<file path="src/rtl/disp_filt_pkg.sv">
// Shared types for the disparity filtering chain.
package disp_filt_pkg;
  typedef logic [7:0] pix_t;
  typedef enum logic [1:0] {FILL, RUN, FLUSH} med_state_t;
endpackage

</file>
<file path="src/rtl/median9.sv">
// Combinational median of nine pixels via a 19 compare-exchange network.
module median9
  import disp_filt_pkg::*;
(
  input  pix_t [8:0] pix_i,
  output pix_t       med_o
);
  // each entry orders the pair so that p[CA] <= p[CB]
  localparam int CA [19] = '{1, 4, 7, 0, 3, 6, 1, 4, 7, 0, 5, 4, 3, 1, 2, 4, 4, 6, 4};
  localparam int CB [19] = '{2, 5, 8, 1, 4, 7, 2, 5, 8, 3, 8, 7, 6, 4, 5, 7, 2, 4, 2};

  pix_t p [9];
  pix_t t;

  always_comb begin
    for (int i = 0; i < 9; i++) p[i] = pix_i[i];
    t = '0;
    for (int i = 0; i < 19; i++) begin
      if (p[CA[i]] > p[CB[i]]) begin
        t        = p[CA[i]];
        p[CA[i]] = p[CB[i]];
        p[CB[i]] = t;
      end
    end
  end

  assign med_o = p[4];
endmodule

</file>
<file path="src/rtl/median3x3_stream.sv">
// 3x3 median filter on a raster disparity stream; border pixels pass through.
module median3x3_stream
  import disp_filt_pkg::*;
#(
  parameter int in_width  = 120,
  parameter int in_height = 240
) (
  input  logic       clk,
  input  logic       reset,
  input  logic [7:0] in_data,
  input  logic       in_valid,
  output logic       in_ready,
  output logic [7:0] out_data,
  output logic       out_valid,
  input  logic       out_ready
);
  localparam int CW = $clog2(in_width);
  localparam int RW = $clog2(in_height);
  localparam logic [CW-1:0] COL_LAST = CW'(in_width - 1);
  localparam logic [RW-1:0] ROW_LAST = RW'(in_height - 1);

  med_state_t      state_q, state_d;
  logic [CW-1:0]   col_q, col_d, ocol_q, ocol_d, rd_addr;
  logic [RW-1:0]   row_q, row_d, orow_q, orow_d;
  logic            last_q, last_d, out_valid_q, out_valid_d;
  pix_t            out_data_q, out_data_d;
  pix_t [2:0][1:0] hist_q, hist_d;
  pix_t            lba [in_width];
  pix_t            lbb [in_width];
  pix_t            rda_q, rdb_q, new_pix, med;
  pix_t [8:0]      win;
  logic            slot_free, adv, load, wr, border;

  assign slot_free = !out_valid_q || out_ready;
  assign out_valid = out_valid_q;
  assign out_data  = out_data_q;

  // Window = two stored columns plus the column being shifted in this cycle.
  assign win = {new_pix, hist_q[2][1], hist_q[2][0],
                rda_q,   hist_q[1][1], hist_q[1][0],
                rdb_q,   hist_q[0][1], hist_q[0][0]};

  median9 u_med (.pix_i(win), .med_o(med));

  assign border = (ocol_q == '0) || (ocol_q == COL_LAST) ||
                  (orow_q == '0) || (orow_q == ROW_LAST);

  always_comb begin
    state_d     = state_q;
    col_d       = col_q;
    row_d       = row_q;
    ocol_d      = ocol_q;
    orow_d      = orow_q;
    last_d      = last_q;
    out_valid_d = out_valid_q;
    out_data_d  = out_data_q;
    hist_d      = hist_q;
    in_ready    = 1'b0;
    adv         = 1'b0;
    load        = 1'b0;
    wr          = 1'b0;
    new_pix     = in_data;
    case (state_q)
      FILL: begin
        in_ready = 1'b1;
        if (in_valid) begin
          adv = 1'b1;
          wr  = 1'b1;
          if (col_q == '0 && row_q == RW'(1)) state_d = RUN;
        end
      end
      RUN: begin
        in_ready = slot_free;
        if (in_valid && slot_free) begin
          adv  = 1'b1;
          wr   = 1'b1;
          load = 1'b1;
          if (col_q == COL_LAST && row_q == ROW_LAST) state_d = FLUSH;
        end
      end
      FLUSH: begin
        // Remaining outputs are all bottom/right border, so the filler pixel never matters.
        new_pix = '0;
        if (!last_q && slot_free) begin
          adv  = 1'b1;
          load = 1'b1;
          if (ocol_q == COL_LAST && orow_q == ROW_LAST) last_d = 1'b1;
        end else if (last_q && out_valid_q && out_ready) begin
          state_d = FILL;
          last_d  = 1'b0;
          col_d   = '0;
        end
      end
      default: state_d = FILL;
    endcase

    if (adv) begin
      for (int r = 0; r < 3; r++) hist_d[r][0] = hist_q[r][1];
      hist_d[0][1] = rdb_q;
      hist_d[1][1] = rda_q;
      hist_d[2][1] = new_pix;
      col_d = (col_q == COL_LAST) ? '0 : col_q + 1'b1;
      if (state_q != FLUSH && col_q == COL_LAST)
        row_d = (row_q == ROW_LAST) ? '0 : row_q + 1'b1;
    end

    if (load) begin
      out_valid_d = 1'b1;
      out_data_d  = border ? hist_q[1][1] : med;
      ocol_d      = (ocol_q == COL_LAST) ? '0 : ocol_q + 1'b1;
      if (ocol_q == COL_LAST) orow_d = (orow_q == ROW_LAST) ? '0 : orow_q + 1'b1;
    end else if (out_ready) begin
      out_valid_d = 1'b0;
    end
  end

  // Read one column ahead so the RAM output lines up with the next accept.
  assign rd_addr = reset ? '0 : col_d;

  always_ff @(posedge clk) begin
    if (reset) begin
      state_q     <= FILL;
      col_q       <= '0;
      row_q       <= '0;
      ocol_q      <= '0;
      orow_q      <= '0;
      last_q      <= 1'b0;
      out_valid_q <= 1'b0;
      out_data_q  <= '0;
    end else begin
      state_q     <= state_d;
      col_q       <= col_d;
      row_q       <= row_d;
      ocol_q      <= ocol_d;
      orow_q      <= orow_d;
      last_q      <= last_d;
      out_valid_q <= out_valid_d;
      out_data_q  <= out_data_d;
    end
  end

  always_ff @(posedge clk) begin
    if (adv && !reset) hist_q <= hist_d;
    if (wr && !reset) begin
      lba[col_q] <= in_data;
      lbb[col_q] <= rda_q;
    end
    rda_q <= lba[rd_addr];
    rdb_q <= lbb[rd_addr];
  end
endmodule

</file>
<file path="config.mk">
export PLATFORM = asap7
export DESIGN_NAME = median3x3_stream
export DESIGN_NICKNAME = d
export VERILOG_FILES = /design/src/rtl/disp_filt_pkg.sv /design/src/rtl/median9.sv /design/src/rtl/median3x3_stream.sv
export SDC_FILE = /design/constraint.sdc
export NUM_CORES = 2
export LEC_CHECK = 0
export CELL_PAD_IN_SITES_DETAIL_PLACEMENT = 1
export CELL_PAD_IN_SITES_GLOBAL_PLACEMENT = 1
export CORE_MARGIN = 1
export CORE_UTILIZATION = 52
export CORNER = TC
export CTS_CLUSTER_SIZE = 14
export DETAILED_ROUTE_END_ITERATION = 16
export DONT_BUFFER_PORTS = 1
export GPL_TIMING_DRIVEN = 0
export PLACE_DENSITY = 0.86
export SLEW_MARGIN = 20
export SYNTH_ARGS = -nofsm -noshare
export SYNTH_HDL_FRONTEND = slang
export SYNTH_SLANG_ARGS = --single-unit
</file>
<file path="constraint.sdc">
# times in ps, capacitances in fF
create_clock -name clk -period 2440 [get_ports clk]
set_clock_uncertainty 20 [all_clocks]
set_input_delay 488 -clock clk [delete_from_list [all_inputs] [get_ports clk]]
set_output_delay 488 -clock clk [all_outputs]
set_load 3 [all_outputs]
</file>
==> metrics.log <==
[metrics] commonest cells in the synthesized netlist: 2385 x AO21x1, 2026 x DFFHQNx1, 1162 x BUFx2
[metrics] clock insertion delay at the later pin of the skew report: 129 ps
[metrics] post-CTS setup buffer count: 0
[metrics] number of global-route vias before repair: 105100
[metrics] # IOs: 22
[metrics] hold-fix buffers at CTS: 0
[metrics] capture point of the worst reg-to-reg path: out_data[0]
[metrics] final hold viol count: 0
[metrics] synthesized netlist net count: 11640
[metrics] number of buffers on the longest clock path: 4
[metrics] Worst Path Buf+Inv: 8
[metrics] power per cell area: 3420 nW/um^2
[metrics] CTS Root Cell: BUFx16f
[metrics] depth of the most critical reg-to-reg path: 52
[metrics] part of the cycle the worst path needs: 0.9348
[metrics] clock-pin transition on the worst setup and hold timing paths: 12 ps
[metrics] Critical Path Fanout Max: 10
[metrics] startpoint of the lowest-slack hold path: lbb[81][4]
[metrics] fraction of layout instances using a drive strength above 1: 0.2593
[metrics] per-instance average area after synthesis: 0.1279 um^2
[metrics] gr ovfl total: 0
[metrics] largest voltage drop on the vdd net: 20.22 mV
[metrics] H-tree depth: 4
[metrics] initial standard-cell utilization of the core: 0.5232
[metrics] count of input and output buffers: 0
[metrics] final routed DRC violation total: 0
[metrics] layout overhead on the synthesized area: 6.198%
[metrics] Setup Crit Path Kind: in2reg
[metrics] count of yosys warnings during synthesis: 1
[metrics] # clock sinks: 2026
[metrics] Reg2Reg Setup Slack: 458 ps
[metrics] floorplan die area: 3076 um^2
[metrics] outcome: finished, final reports clean
[metrics] iteration count of the initial detailed-routing pass: 5
[metrics] Leak: 1611 nW
[metrics] crit path DAT: 2369 ps
[metrics] detailed placer's ending HPWL: 40.27 mm
[metrics] Async SR Flop Fraction: 0
[metrics] antenna violation net count after detailed routing: 0
[metrics] routed vias/inst: 9.781
[metrics] global routing usage summed across all routing layers: 0.2013
[metrics] unrepaired setup endpoints after global routing: no
[metrics] routed wire length on M3: 25.36 mm
[metrics] row cnt: 197
[metrics] clock tree from TritonCTS: done
[metrics] worst hold slack across all endpoints: 31.96 ps
[metrics] worst-path cell with the longest stage delay: AOI221x1
[metrics] count of max-cap constraint violations: 0
[metrics] total clock buffers created by CTS: 166
[metrics] area inside the core boundary: 2841 um^2
[metrics] accumulated negative setup slack: 0 ps
[metrics] detailed-routing wirelength on M2: 15.93 mm
[metrics] fill cell count: 19180
[metrics] primary flip-flop cell chosen by synthesis mapping: DFFHQNx1
[metrics] final-report max-slew violation count: 0
[metrics] cell accounting for the most synthesized area: DFFHQNx1
[metrics] post-cts resize count: 0
[metrics] Critical Path End Type: register
[metrics] most common cell in the synthesized netlist: AO21x1
[metrics] Antenna Cells: 0
[metrics] dominant delay contributor by cell family on the critical path: compound AO/OA/AOI/OAI gates
[metrics] upper clock frequency limit: 438.4 MHz
[metrics] routed length per placed instance: 4.387 um
[metrics] share of the synthesized area in the top cell type: 0.3975
[metrics] GP Congestion: 0.7020
[metrics] hold-critical path endpoint: lbb[81][4]
[metrics] number of DRC markers after the initial detailed-route iteration: 2998
[metrics] NumNets Final: 11800
[metrics] area of combinational cells with multiple inputs: 800.8 um^2
[metrics] sequential-to-total area share from yosys stat: 0.3975
[metrics] nature of the critical path startpoint: primary input
[metrics] FF+latch area: 590.8 um^2
[metrics] via count: 121300
[metrics] cells taking the most area after synthesis: DFFHQNx1 40%, AO21x1 14%, NOR2x1 6.5%
[metrics] die width: 55.46 um
[metrics] critical path required time: 2528 ps
[metrics] headroom to the max-slew limit: 0.3456
[metrics] #FFs+latches synth: 2026
[metrics] combined area of all synthesized cells: 1486 um^2
[metrics] Total Wirelength: 54.38 mm
[metrics] cell occurring most often along the worst timing path: OA211x2
[metrics] shortest period the worst path allows: 2281 ps
[metrics] Worst R2R Start: rda_q[5]
[metrics] min-delay worst type: reg2reg
[metrics] routed length on M4: 9.741 mm
[metrics] pin count of the biggest net entering global routing: 15
[metrics] transition time of the tightest slew-check pin: 209.4 ps
[metrics] number of instances on the worst hold path: 1
[metrics] global-route wire length before repair: 73.38 mm
[metrics] cell count after synthesis: 11620
[metrics] Die Span Y: 55.46 um
[metrics] setup-violating endpoint count in the final report: 0
[metrics] library cells used by synthesis: 55
[metrics] Worst path max stage delay: 64 ps
-- cell families (layout without fill, tap and decap cells) --
group / after synthesis / in the layout / synth area share
compound gates: 4410 / 4410 / 0.3056
simple gates: 3732 / 3732 / 0.2222
fa+ha+maj: 40 / 40 / 0.003532
buf+inv: 1347 / 1527 / 0.06368
flops: 2026 / 2026 / 0.3975
xor+xnor: 69 / 69 / 0.007495
-- stage by stage --
step / cell area (um^2) / std cells / utilization / setup slack, ps / power [mW]
4_1_cts: 1578 / 12400 / 0.5556 / 186.0 / 5.360
5_1_grt: 1578 / 12400 / 0.5556 / 118.5 / 5.539
2_1_floorplan: 1486 / 11620 / - / 189.3 / 3.902
6_report: 1578 / 12400 / 0.5556 / 159.1 / 5.399
3_3_place_gp: 1504 / 12220 / 0.5293 / 73.93 / 4.266
3_5_place_dp: 1504 / 12220 / 0.5293 / 55.00 / 4.310
-- cell usage in the layout, fill, tap and decap left out, drive strengths merged, types with 32 or more instances in the layout --
| cell type | instances |
|---|---|
| AOI211 | 32 |
| AO21 | 2387 |
| AO32 | 96 |
| AND3 | 910 |
| NAND2 | 668 |
| OAI21 | 55 |
| INV | 163 |
| AOI21 | 533 |
| OA211 | 124 |
| AO221 | 371 |
| AND2 | 572 |
| AO22 | 35 |
| BUF | 1361 |
| OR2 | 129 |
| DFFHQN | 2026 |
| OA21 | 690 |
| NOR2 | 1108 |
| MAJ | 40 |
| XNOR2 | 48 |
| OR3 | 258 |
-- registers in the layout, indices dropped and copies added, names as in the netlist --
signal	count
col_q	7
out_data	8
ocol_q	7
out_valid	1
hist_q	48
last_q	1
lba	960
orow_q	8
lbb	960
row_q	8
state_q	2
rda_q	8
rdb_q	8
-- where the power goes --
group / internal (mW) / switching [mW] / leakage [nW] / total [mW]
registers: 1.02 / 0.0204 / 431 / 1.04
logic: 1.48 / 1.81 / 1060 / 3.29
clock network: 0.682 / 0.385 / 121 / 1.07
-- worst max path at each step --
stage                     from     endpoint  slack, ps  depth (start not counted)
finish              in_data[7]  out_data[0]        159                         53
CTS                 in_data[7]  out_data[0]        186                         53
global route        in_data[7]  out_data[0]        119                         53
detailed placement  in_data[7]  out_data[5]         55                         53
floorplan           in_data[4]  out_data[6]        189                         54
global placement    in_data[7]  out_data[5]         74                         53
-- routing by layer --
metal,track usage,vias up,part of all wire
M7,0.004505,-,0.0029
M6,0.004177,31,0.0040
M5,0.06688,169,0.055
M4,0.1075,1571,0.18
M3,0.3995,11050,0.47
M2,0.4110,67540,0.29
M1,-,40890,-
-- worst register-to-register path: cells and delay by family, from the launching register on --
family                 cells  stage delay [ps]
AO/OA/AOI/OAI             24              874
AND/OR/NAND/NOR           18              660
buffers and inverters      7              236
XOR/XNOR                   3              109
flip-flops                 1               65
-- area by class of cell --
| type | instances | share of cell area |
|---|---|---|
| Buffer | 1188 | 0.05554 |
| Clock buffer | 173 | 0.04628 |
| Clock inverter | 7 | 0.001127 |
| Inverter | 159 | 0.004425 |
| Multi-Input combinational cell | 8251 | 0.5074 |
| Sequential cell | 2026 | 0.3743 |
| Tap cell | 593 | 0.01096 |
No activity file was read; power rests on OpenSTA's default activity.
